File: config.mk
export PLATFORM = asap7
export DESIGN_NAME = aurora_tx_framer
export DESIGN_NICKNAME = d
export VERILOG_FILES = /design/src/rtl/aurora_framer_pkg.sv /design/src/rtl/aurora_tx_framer_stats.sv /design/src/rtl/aurora_tx_framer.sv
export SDC_FILE = /design/constraint.sdc
export NUM_CORES = 1
export LEC_CHECK = 0
export BUFFER_PORTS_ARGS = -buffer_cell BUFx4_ASAP7_75t_R
export CORE_ASPECT_RATIO = 1.25
export CORE_MARGIN = 2
export CORE_UTILIZATION = 35
export CORNER = TC
export DETAILED_ROUTE_END_ITERATION = 16
export PLACE_DENSITY = 0.53
export RECOVER_POWER = 50
export REMOVE_ABC_BUFFERS = 1
export SLEW_MARGIN = 20
export SYNTH_ARGS = -nofsm -noshare
export SYNTH_HDL_FRONTEND = slang
export SYNTH_SLANG_ARGS = --single-unit
File: constraint.sdc
# times in ps, capacitances in fF
create_clock -name user_clk -period 349 [get_ports user_clk]
set_input_delay 34.9 -clock user_clk [delete_from_list [all_inputs] [get_ports user_clk]]
set_output_delay 34.9 -clock user_clk [all_outputs]
set_load 2 [all_outputs]
File: src/rtl/aurora_framer_pkg.sv
// rtl/aurora_framer_pkg.sv - shared constants, state type and keep helper for the Aurora TX framer
package aurora_framer_pkg;

  localparam logic [15:0] HDR_MAGIC        = 16'hA55A;
  localparam int          HDR_MAGIC_LSB    = 112;
  localparam int          HDR_SEQ_LSB      = 96;
  localparam int          HDR_LEN_LSB      = 80;
  localparam int          SAMPLES_PER_BEAT = 4;

  typedef enum logic [1:0] {
    IDLE,
    HDR,
    PAYLOAD
  } framer_state_t;

  // Byte enables for a beat carrying 'count' 32-bit samples packed from the LSB.
  function automatic logic [15:0] keep_from_count(input logic [2:0] count);
    logic [15:0] keep;
    case (count)
      3'd1:    keep = 16'h000F;
      3'd2:    keep = 16'h00FF;
      3'd3:    keep = 16'h0FFF;
      3'd4:    keep = 16'hFFFF;
      default: keep = 16'h0000;
    endcase
    return keep;
  endfunction

endpackage

File: src/rtl/aurora_tx_framer_stats.sv
// rtl/aurora_tx_framer_stats.sv - saturating frame/beat/stall counters on the framer TX port
module aurora_tx_framer_stats (
  input  logic        user_clk,
  input  logic        rst_n,
  input  logic        tx_tvalid,
  input  logic        tx_tready,
  input  logic        tx_tlast,
  output logic [31:0] stat_frames,
  output logic [31:0] stat_beats,
  output logic [31:0] stat_stalls
);

  logic handshake;

  assign handshake = tx_tvalid && tx_tready;

  // Count handshakes, final beats and stalled cycles, holding at all-ones.
  always_ff @(posedge user_clk) begin
    if (!rst_n) begin
      stat_frames <= '0;
      stat_beats  <= '0;
      stat_stalls <= '0;
    end else begin
      if (handshake && !(&stat_beats)) begin
        stat_beats <= stat_beats + 32'd1;
      end
      if (handshake && tx_tlast && !(&stat_frames)) begin
        stat_frames <= stat_frames + 32'd1;
      end
      if (tx_tvalid && !tx_tready && !(&stat_stalls)) begin
        stat_stalls <= stat_stalls + 32'd1;
      end
    end
  end

endmodule

File: src/rtl/aurora_tx_framer.sv
// rtl/aurora_tx_framer.sv - header + 4-samples-per-beat payload framer for the Aurora 64b66b TX port (option: AURORA_TX_FRAMER_STATS_EN)
module aurora_tx_framer
  import aurora_framer_pkg::*;
#(
  parameter int LEN_W = 16,
  parameter int SEQ_W = 16
) (
  input  logic             user_clk,
  input  logic             rst_n,
  input  logic             channel_up,
  input  logic [LEN_W-1:0] frame_len,
  input  logic [31:0]      s_tdata,
  input  logic             s_tvalid,
  output logic             s_tready,
  output logic [127:0]     tx_tdata,
  output logic [15:0]      tx_tkeep,
  output logic             tx_tvalid,
  output logic             tx_tlast,
  input  logic             tx_tready,
  output logic             busy
`ifdef AURORA_TX_FRAMER_STATS_EN
  ,
  output logic [31:0]      stat_frames,
  output logic [31:0]      stat_beats,
  output logic [31:0]      stat_stalls
`endif
);

  framer_state_t   state;
  framer_state_t   state_nxt;
  logic [LEN_W-1:0] len_q;
  logic [LEN_W-1:0] remaining;
  logic [SEQ_W-1:0] seq;
  logic [1:0]       lane;
  logic [2:0][31:0] acc;
  logic [127:0]     merged;
  logic [127:0]     hdr_beat;
  logic             out_free;
  logic             start;
  logic             accept;
  logic             last_sample;
  logic             closing;

  // The output register can take a new beat when it is empty or draining this cycle.
  assign out_free    = !tx_tvalid || tx_tready;
  assign start       = channel_up && s_tvalid && out_free;
  assign accept      = s_tvalid && s_tready;
  assign last_sample = (remaining == LEN_W'(1));
  assign closing     = (lane == 2'(SAMPLES_PER_BEAT - 1)) || last_sample;

  // State register.
  always_ff @(posedge user_clk) begin
    if (!rst_n) begin
      state <= IDLE;
    end else begin
      state <= state_nxt;
    end
  end

  // Next-state: a frame only starts with the link up and an output slot free.
  always_comb begin
    state_nxt = state;
    case (state)
      IDLE:    if (start) state_nxt = HDR;
      HDR:     state_nxt = (len_q == '0) ? IDLE : PAYLOAD;
      PAYLOAD: if (accept && last_sample) state_nxt = IDLE;
      default: state_nxt = IDLE;
    endcase
  end

  // Outputs: the beat-closing sample is only taken when the output register can accept it.
  always_comb begin
    busy     = (state != IDLE);
    s_tready = 1'b0;
    if (state == PAYLOAD) begin
      s_tready = ((lane != 2'(SAMPLES_PER_BEAT - 1)) && !last_sample) || out_free;
    end
  end

  // Header beat: magic, sequence number and length, rest zero.
  always_comb begin
    hdr_beat = '0;
    hdr_beat[HDR_MAGIC_LSB +: 16] = HDR_MAGIC;
    hdr_beat[HDR_SEQ_LSB   +: 16] = 16'(seq);
    hdr_beat[HDR_LEN_LSB   +: 16] = 16'(len_q);
  end

  // Closing beat: held samples below the current lane, incoming sample in it, zeros above.
  always_comb begin
    merged          = '0;
    merged[31:0]    = (lane == 2'd0) ? s_tdata : acc[0];
    merged[63:32]   = (lane == 2'd1) ? s_tdata : ((lane > 2'd1) ? acc[1] : 32'd0);
    merged[95:64]   = (lane == 2'd2) ? s_tdata : ((lane > 2'd2) ? acc[2] : 32'd0);
    merged[127:96]  = (lane == 2'd3) ? s_tdata : 32'd0;
  end

  // Datapath: length latch, sample accumulation, output beat register and sequence counter.
  always_ff @(posedge user_clk) begin
    if (!rst_n) begin
      len_q     <= '0;
      remaining <= '0;
      seq       <= '0;
      lane      <= '0;
      acc       <= '0;
      tx_tdata  <= '0;
      tx_tkeep  <= '0;
      tx_tvalid <= 1'b0;
      tx_tlast  <= 1'b0;
    end else begin
      if (tx_tvalid && tx_tready) begin
        tx_tvalid <= 1'b0;
      end
      case (state)
        IDLE: begin
          if (start) begin
            len_q <= frame_len;
          end
        end
        HDR: begin
          // Entry into HDR required a free slot, so the register is empty here.
          tx_tdata  <= hdr_beat;
          tx_tkeep  <= 16'hFFFF;
          tx_tlast  <= (len_q == '0);
          tx_tvalid <= 1'b1;
          seq       <= seq + SEQ_W'(1);
          remaining <= len_q;
          lane      <= '0;
        end
        PAYLOAD: begin
          if (accept) begin
            remaining <= remaining - LEN_W'(1);
            if (closing) begin
              tx_tdata  <= merged;
              tx_tkeep  <= keep_from_count({1'b0, lane} + 3'd1);
              tx_tlast  <= last_sample;
              tx_tvalid <= 1'b1;
              lane      <= '0;
            end else begin
              case (lane)
                2'd0:    acc[0] <= s_tdata;
                2'd1:    acc[1] <= s_tdata;
                default: acc[2] <= s_tdata;
              endcase
              lane <= lane + 2'd1;
            end
          end
        end
        default: ;
      endcase
    end
  end

`ifdef AURORA_TX_FRAMER_STATS_EN
  aurora_tx_framer_stats u_stats (
    .user_clk    (user_clk),
    .rst_n       (rst_n),
    .tx_tvalid   (tx_tvalid),
    .tx_tready   (tx_tready),
    .tx_tlast    (tx_tlast),
    .stat_frames (stat_frames),
    .stat_beats  (stat_beats),
    .stat_stalls (stat_stalls)
  );
`endif

endmodule
======== Yosys cells after proc, flatten, opt, wreduce, memory -nomap -nowiden ========
Cells that the tools add are included.
storage, ports and cells
  input bits .............................. 53
  flip-flop bits (word level) ............. 294
  ROM bits ................................ 0
  output and inout bits ................... 148
  logic and storage cells ................. 89
  bits in writable memories ............... 0
  bits in latches ......................... 0
  memories kept ........................... 0
cells by class
  add/subtract/negate cells ............... 4
  eq/ne operators ......................... 15
  muxes and demuxes ....................... 30
  reductions and logical operators ........ 24
  divide/modulo/power cells ............... 0
  order comparisons ....................... 2
  shift-type cells ........................ 0
  multipliers ............................. 0
  bitwise gates (word level) .............. 2
operators with widths
  operator                                                                count
  128-bit two-way mux                                                     2
  128-bit one-hot mux with 2 select lines                                 1
  32-bit two-way mux                                                      6
  16-bit one-hot mux with 2 select lines                                  2
  16-bit one-hot mux with 4 select lines                                  1
  16-bit two-way mux                                                      3
  16-bit by 1-bit adder with 16-bit output, second input constant         1
  16-bit by 1-bit equality test with 1-bit output, second input constant  1
  16-bit zero test                                                        1
  16-bit by 1-bit subtractor with 16-bit output, second input constant    1
  2-bit two-way mux                                                       5
  2-bit != test, second input constant                                    5
  4-bit AND reduction                                                     2
  2-bit equality test, second input constant                              3
  3-bit by 2-bit equality test with 1-bit output, second input constant   2
  1-bit logical AND                                                       6
  1-bit two-way mux                                                       6
  2-bit one-hot mux with 3 select lines                                   1
  2-bit AND reduction                                                     3
  3-bit AND reduction                                                     2
  2-bit by 1-bit equality test with 1-bit output, second input constant   2
  2-bit zero test                                                         2
  1-bit one-hot mux with 2 select lines                                   2
  2-bit one-hot mux with 2 select lines                                   1
  other kinds (11)                                                        16

======== Depth between registers and ports, before layout ========
Gate-level depths: netlist of the first run.
  depth in word-level cells ............... 9
  gate-level depth with buffers ........... 9
  gate-level depth less buffers ........... 5

======== Least setup slack after synthesis of the first run ========
OpenSTA, ideal clock, no wires.
  path type ............................... register to register
  start ................................... register remaining[13]
  end ..................................... register acc[10] (netlist name)
  cell stages (with the launch flop) ...... 9
  data arrival time ....................... 286.7 ps
  setup time .............................. 20.1 ps
  clock period less this slack ............ 306.8 ps
  data required time ...................... 328.9 ps
  path buffers ............................ 3
  path slack .............................. 42.2 ps
  path through ............................ DFFHQNx1 > AND4x1 > AND4x1 > BUFx6f > AOI211x1 > BUFx6f > NAND2x2 > BUFx3 > OA211x2
on the way
  longest elaborated chain between the ends .. 7
  elaborated cells on any way between the ends .. 9
  classes of those cells .................. 1 x eq/ne; 1 x mux; 1 x bitwise; 6 x reduce/logical
ends and longest elaborated chain
  element                                              RTL line                 RTL
  start: declaration                                   aurora_tx_framer.sv:32   logic [LEN_W-1:0] remaining;
  start signal: assignment                             aurora_tx_framer.sv:126  remaining <= len_q;
  start signal: assignment                             aurora_tx_framer.sv:131  remaining <= remaining - LEN_W'(1);
  16-bit by 1-bit equality test with 1-bit output (*)  aurora_tx_framer.sv:48   assign last_sample = (remaining == LEN_W'(1));
  1-bit zero test                                      aurora_tx_framer.sv:76   s_tready = ((lane != 2'(SAMPLES_PER_BEAT - 1)) && !last_sample) || out_free;
  1-bit logical AND                                    aurora_tx_framer.sv:76
  1-bit logical OR                                     aurora_tx_framer.sv:76
  1-bit two-way mux                                    aurora_tx_framer.sv:75   if (state == PAYLOAD) begin
  1-bit logical AND                                    aurora_tx_framer.sv:47   assign accept = s_tvalid && s_tready;
  3-bit AND reduction (no source line) (*)             -
  end: declaration                                     aurora_tx_framer.sv:35   logic [2:0][31:0] acc;
Every way passes the cells marked *; elsewhere a longest branch is shown, timed or not.
A chain may end at the register's enable or synchronous reset.

======== Final worst setup path of the first run ========
  start ................................... register remaining[14]
  end ..................................... register acc[23] (netlist name)
The elaborated chain is that of the path after synthesis.

==> results by group, run 1 <==
Global route
  – Global Route Usage Sum: 0.08414
  – First-pass GRT wire length: 8133 um
  – Largest net degree at the start of global routing: 97
  – Vias in the first global route: 13310
  – Grt total ovfl: 0

STA
  – Slew @ Worst Pin: 160.1 ps
  – Slew headroom: 0.4996
  – Sum Neg Setup Slack: 0 ps
  – Fin Clk Skew: 10.38 ps
  – Final hold violation count: 0
  – Tcrit/Tclk final: 0.9734
  – Final Max Slew Viols: 0
  – Crit path time final: 339.7 ps
  – Max Clock Freq: 2.944 GHz
  – # setup viols final: 0
  – RSZ-0062 raised after global routing: false

Setup path
  – CP bufs+invs: 3
  – Crit Path Max Fanout: 47
  – CP top delay family: compound AO/OA/AOI/OAI gates
  – CP cell instances: AND4x1 > AND4x2 > BUFx3 > AOI211x1 > BUFx6f > BUFx6f > AO21x1 > OA211x2
  – Critical Path End Type: register
  – Critical path data arrival time: 421 ps
  – Critical path's largest stage delay: 60 ps
  – CP required: 430 ps
  – Top cell by count, worst path: BUFx6f
  – Slowest stage cell, crit path: DFFHQNx1
  – Crit start category: register
  – CP Class: register to register

Power and ir drop
  – Clk network pwr share: 0.346
  – Comb pwr share: 0.179
  – VDD IR max: 0.005172 V
  – Tot Pwr: 0.002175 W
  – Cell-internal power: 0.001603 W
  – Reg power frac: 0.475
  – Pleak: 232.5 nW
  – Switch share: 0.2632
  – Switching pwr: 0.0005724 W
  – Pwr dens: 9648 nW/um2

Place
  – Post-DP HPWL: 3857 um
  – Buffers added on ports: 200
  – GP Congestion: 0.5767

Status
  – Outcome: finished clean

Routing
  – Final WL: 5538 um
  – Detail Route Antenna Nets: 0
  – DR WL/cell: 2.880 um
  – Vias: 15050
  – M4 wire length: 424 um
  – M3 WL post-DR: 2770 um
  – Wl on M2: 2209 um
  – Initial DRC Count: 373
  – DRT Pass-1 Iters: 4
  – DR vias/cell: 7.825
  – DRC Markers: 0

Yosys
  – Average cell area after synthesis: 0.1266 um2
  – Yosys reg bits: 282
  – Mapped Area: 192.4 um2
  – Syn Inst Count: 1519
  – Async SR Flop Fraction: 0
  – Post-synth cell types: 36
  – Seq/Total Area, Yosys: 0.4275
  – Primary FF master, synth: DFFHQNx1
  – Synth warnings: 1

Floorplan
  – Die footprint: 754.3 um2
  – # IOs: 201
  – Die W: 24.97 um
  – Placeable Area: 541.7 um2
  – Num rows: 96
  – Die height: 30.21 um
  – Initial core utilization: 0.3551

CTS
  – H-tree depth: 1
  – Maximum clock path buffer count: 3
  – Clk pin slew, worst setup/hold paths: 17 ps
  – CTS tree: built
  – CTS Root Cell: BUFx8
  – CTS buffer count: 17
  – CTS sink count: 282
  – Latest clock arrival within the worst-skew pair: 91 ps

Final layout
  – Share of layout cells above drive strength 1: 0.3460
  – Synth-to-Final Area Change: 17.21%
  – Commonest non-fill, non-tap cell in the layout: DFFHQNx1
  – Final #Nets: 1773
  – Commonest non-fill, non-tap cells in the layout: 280 x DFFHQNx1, 270 x INVx1, 199 x BUFx4
  – Diode count: 0

Run
  – Max-cap violations: 0

Min path
  – Worst hold-check path type: primary input to register
[layer usage]
metal,track usage,share of wire
M2,0.1943,0.40
M3,0.1771,0.50
M4,0.02033,0.077
M5,0.01484,0.024
M6,0,0
M7,0,0
[stage by stage]
stage	util	area, um2	setup WS (ps)	std cells	hold WS [ps]
finish	0.4162	225.5	9.280	1923	3.372
global route	0.4162	225.5	0.6387	1923	0.1406
CTS	0.4149	224.7	1.728	1914	0.04926
detailed placement	0.3928	212.8	-15.04	1820	52.37
global placement	0.3928	212.8	-9.723	1820	52.29
floorplan	-	179.8	-441.6	1364	36.75
[tightest hold or removal path, stage by stage]
cell     delay, ps
BUFx2           15
BUFx4           24
OA211x2         30
[Yosys cell counts, drive strengths merged, types with 6 or more instances]
library cell | n | area (um2)
NOR2 | 19 | 1.662
AO22 | 17 | 2.231
NAND2 | 64 | 5.715
AND4 | 17 | 1.735
AO221 | 10 | 1.458
AOI21 | 35 | 4.082
OA211 | 166 | 19.36
OAI22 | 38 | 5.540
OA21 | 12 | 1.225
OAI21 | 13 | 1.516
AO21 | 178 | 15.59
DFFHQN | 282 | 82.23
AND3 | 84 | 7.465
OR4 | 6 | 0.6124
AO32 | 79 | 9.215
INV | 272 | 11.90
OR3 | 14 | 1.225
BUF | 155 | 12.55
AND2 | 23 | 2.012
[path summary, 6_finish.rpt]
check	startpoint	end	slack, ps	depth (start not counted)
setup / recovery	remaining[14]$_SDFFE_PN0P_	acc[23]$_SDFFE_PN0P_	9	8
hold / removal	frame_len[0]	len_q[0]$_SDFFE_PN0P_	3	3
setup reg to reg	remaining[14]$_SDFFE_PN0P_	acc[23]$_SDFFE_PN0P_	9	8
hold reg to reg	tx_tdata[55]$_SDFFE_PN0P_	tx_tdata[55]$_SDFFE_PN0P_	52	1
[registers in the layout (all words and copies together), names as in the netlist, 2 cells and up]
name and flops:
seq 16, remaining 16, tx_tkeep 4, lane 2, len_q 16, acc 96, state 2, tx_tdata 128
[power by group through the flow]
| stage | combinational, W | sequential (W) | clock [W] |
|---|---|---|---|
| global placement | 0.000372 | 0.00107 | 0 |
| finish | 0.000390 | 0.00103 | 0.000752 |
| detailed placement | 0.000373 | 0.00107 | 0 |
| CTS | 0.000388 | 0.00103 | 0.000761 |
| floorplan | 0.000230 | 0.00107 | 0 |
| global route | 0.000409 | 0.00103 | 0.000788 |
[cell type report]
| cell class | instances | area [um2] |
|---|---|---|
| multi-input cells | 810 | 85.73 |
| fillers | 2694 | 316.2 |
| well taps | 192 | 5.599 |
| clock buffers | 24 | 6.371 |
| clock inverters | 6 | 0.8311 |
| flip-flops and latches | 282 | 82.26 |
| inverters | 272 | 11.93 |
| repair buffers | 337 | 32.73 |
[cell families (layout without fill, tap and decap cells)]
logic type                Yosys count  after routing  synth area share
AOI/OAI and AO/OA                 561            561            0.3248
xor gates and xnor gates            5              5          0.004169
buffers and inverters             427            639            0.1271
DFF                               282            282            0.4275
and+or+nand+nor                   244            244            0.1164
[timing repair]
action | CTS | global route
pin swaps | 1 | 6
endpoints found under the hold margin | 147 | 0
gates cloned | 0 | 0
gates resized for setup | 2 | 1
setup buffers | 3 | 9
setup endpoints to repair | 80 | 59
hold buffers | 61 | 0
Power figures use the tool's default switching activity.
==> run 2, diff against run 1 <==
--- a/config.mk
+++ b/config.mk
@@ -11,6 +11,7 @@
 export CORE_UTILIZATION = 35
 export CORNER = TC
 export DETAILED_ROUTE_END_ITERATION = 16
+export GPL_TIMING_DRIVEN = 0
 export PLACE_DENSITY = 0.53
 export RECOVER_POWER = 50
 export REMOVE_ABC_BUFFERS = 1
==> run 2 against run 1 <==
Compared with the run above: the run now ends with setup timing unresolved; sequential share of layout area down 1.3 points; global-route usage is 0.57 points higher; flip-flop and latch count is the same; critical path depth fell by 2; fmax shrank 4.7%; register-to-register slack worse by 17 ps; non-clock buffer count grew 32; routed wire length rose by 7.4%; cell area increased by 3.8%; utilization grew 1.6 points; largest cell class unchanged.
==> results by group, run 2 (synthesis gave the netlist of run 1 again) <==
Status
  – Outcome: finished, violations left (was finished clean)
  – Violated checks: setup timing

Routing
  – DRC Markers: 0 (unchanged)
  – M3 WL post-DR: 3003 um (was 2770 um)
  – DR vias/cell: 7.958 (was 7.825)
  – M4 wire length: 493 um (was 424 um)
  – Wl on M2: 2276 um (was 2209 um)
  – Final WL: 5949 um (was 5538 um)
  – DR WL/cell: 3.041 um (was 2.880 um)
  – DRT Pass-1 Iters: 4 (unchanged)
  – Detail Route Antenna Nets: 0 (unchanged)
  – Initial DRC Count: 430 (was 373)
  – Vias: 15570 (was 15050)

Power and ir drop
  – Reg power frac: 0.486 (was 0.475)
  – Clk network pwr share: 0.313 (was 0.346)
  – Cell-internal power: 0.001568 W (was 0.001603 W)
  – Comb pwr share: 0.201 (was 0.179)
  – Switch share: 0.2644 (was 0.2632)
  – Pleak: 253.9 nW (was 232.5 nW)
  – Pwr dens: 9111 nW/um2 (was 9648 nW/um2)
  – Switching pwr: 0.0005635 W (was 0.0005724 W)
  – VDD IR max: 0.004645 V (was 0.005172 V)

Place
  – GP Congestion: 0.5540 (was 0.5767)
  – Setup WS pre-CTS: -277.0 ps (was -15.04 ps)
  – Buffers added on ports: 200 (unchanged)
  – Post-DP HPWL: 3861 um (was 3857 um)

Global route
  – Largest net degree at the start of global routing: 71 (was 97)
  – Vias in the first global route: 13520 (was 13310)
  – Grt total ovfl: 0 (unchanged)
  – Global Route Usage Sum: 0.08987 (was 0.08414)
  – First-pass GRT wire length: 8515 um (was 8133 um)

Final layout
  – Synth-to-Final Area Change: 21.61% (was 17.21%)
  – Final #Nets: 1811 (was 1773)
  – Commonest non-fill, non-tap cell in the layout: DFFHQNx1 (unchanged)
  – Max reg flops: 128 (unchanged)
  – Share of layout cells above drive strength 1: 0.3668 (was 0.3460)
  – Final Util: 0.4318 (was 0.4162)
  – Largest registers: tx_tdata: 128 flops, acc: 96 flops (unchanged)
  – Commonest non-fill, non-tap cells in the layout: 276 x DFFHQNx1, 268 x INVx1, 198 x BUFx4 (was 280 x DFFHQNx1, 270 x INVx1, 199 x BUFx4)
  – Fill count: 2674 (was 2694)
  – Register bank with the most flops: tx_tdata (unchanged)
  – Diode count: 0 (unchanged)

Floorplan
  – Initial core utilization: 0.3551 (unchanged)
  – Die height: 30.21 um (unchanged)
  – # IOs: 201 (unchanged)
  – Die footprint: 754.3 um2 (unchanged)
  – Num rows: 96 (unchanged)
  – Placeable Area: 541.7 um2 (unchanged)
  – Die W: 24.97 um (unchanged)

CTS
  – H-tree depth: 1 (unchanged)
  – Maximum clock path buffer count: 3 (unchanged)
  – Clk pin slew, worst setup/hold paths: 16 ps (was 17 ps)
  – CTS sink count: 282 (unchanged)
  – CTS buffer count: 17 (unchanged)
  – CTS Root Cell: BUFx8 (unchanged)
  – CTS tree: built (unchanged)
  – Latest clock arrival within the worst-skew pair: 88 ps (was 91 ps)

STA
  – Slew @ Worst Pin: 175.6 ps (was 160.1 ps)
  – Final hold violation count: 0 (unchanged)
  – Final Max Slew Viols: 0 (unchanged)
  – Tcrit/Tclk final: 1.022 (was 0.9734)
  – Crit path time final: 356.5 ps (was 339.7 ps)
  – # setup viols final: 30 (was 0)
  – Max Clock Freq: 2.805 GHz (was 2.944 GHz)
  – Final worst slack: -7.547 ps (was 9.280 ps)
  – Fin Clk Skew: 7.835 ps (was 10.38 ps)
  – RSZ-0062 raised after global routing: true (was false)
  – Slew headroom: 0.4513 (was 0.4996)

Setup path
  – CP cell instances: BUFx3 > OR4x1 > AND4x1 > OA31x2 > OR2x2 > AO33x2 (was AND4x1 > AND4x2 > BUFx3 > AOI211x1 > BUFx6f > BUFx6f > AO21x1 > OA211x2)
  – Slowest stage cell, crit path: DFFHQNx3 (was DFFHQNx1)
  – Crit start category: register (unchanged)
  – CP top delay family: simple AND/OR/NAND/NOR gates (was compound AO/OA/AOI/OAI gates)
  – Critical Path End Type: register (unchanged)
  – CP required: 426 ps (was 430 ps)
  – CP Class: register to register (unchanged)
  – Critical path's largest stage delay: 75 ps (was 60 ps)
  – Crit Path Max Fanout: 18 (was 47)
  – Critical path data arrival time: 433 ps (was 421 ps)
  – CP bufs+invs: 1 (was 3)

Run
  – Max-cap violations: 0 (unchanged)

Min path
  – Worst hold-check path type: primary input to register (unchanged)
## run 2: cell types whose count changed in the layout (fill, tap and decap cells not counted), sizes merged
cell | previous run | this run
AND2 | 23 | 24
NAND2 | 64 | 66
AO21 | 178 | 180
BUF | 361 | 393
OA31 | 1 | 2
INV | 277 | 273
CKINVDC | 1 | 0
## run 2: tightest hold or removal path: cells and delay by family
kind | cells | cell delay (ps)
AO/OA/AOI/OAI | 1 | 25
buffers and inverters | 2 | 44
## run 2: final cells by class
cell class              instances  area, um2  area share
multi-input cells             816      87.17      0.3727
well taps                     192      5.599     0.02393
clock inverters                 1     0.1458   0.0006233
inverters                     272      12.01     0.05136
clock buffers                  24      5.570     0.02381
repair buffers                369      41.09      0.1756
flip-flops and latches        282      82.33      0.3520
## run 2: timing repair
item,4_1_cts,5_1_grt
setup buffers,40,9
gates resized for setup,38,8
hold buffers,67,1
endpoints found under the setup margin,257,146
pin swaps,43,6
endpoints found under the hold margin,154,1
cloned,8,2
## run 2: stage by stage
step / total power [W] / setup TNS (ps) / hold slack (ps) / area (um2) / std cells
finish: 0.002131 / -69.83 / 3.986 / 233.9 / 1956
global route: 0.002185 / -479.7 / 0.9039 / 233.9 / 1956
CTS: 0.002139 / -150.5 / 0.1897 / 232.4 / 1944
detailed placement: 0.001450 / -35135 / 52.48 / 215.7 / 1805
global placement: 0.001427 / -172450 / 51.77 / 205.8 / 1756
floorplan: 0.001298 / -90297 / 36.75 / 179.8 / 1364
## run 2: path summary, 6_finish.rpt
path | cells after the start | endpoint | slack [ps] | from
setup / recovery | 6 | remaining[9]$_SDFFE_PN0P_ | -8 | lane[1]$_SDFFE_PN0P_
hold / removal | 3 | tx_tdata[119]$_SDFFE_PN0P_ | 4 | s_tdata[23]
setup reg to reg | 6 | remaining[9]$_SDFFE_PN0P_ | -8 | lane[1]$_SDFFE_PN0P_
hold reg to reg | 1 | tx_tdata[38]$_SDFFE_PN0P_ | 51 | tx_tdata[38]$_SDFFE_PN0P_
## run 2: power groups by stage
stage / logic, W / clock network (W) / registers, W
after global placement: 0.000356 / 0 / 0.00107
after detailed placement: 0.000379 / 0 / 0.00107
after floorplan: 0.000230 / 0 / 0.00107
after global routing: 0.000447 / 0.000703 / 0.00104
after CTS: 0.000424 / 0.000678 / 0.00104
final: 0.000428 / 0.000667 / 0.00104
## run 2: per-layer routing
layer  GRT usage  part of all wire  vias to the layer above
M7             0                 0                        -
M6             0                 0                        0
M5       0.01696             0.029                        0
M4       0.02018             0.083                      151
M3        0.1922              0.50                      914
M2        0.2044              0.38                     8715
M1             -                 -                     5786
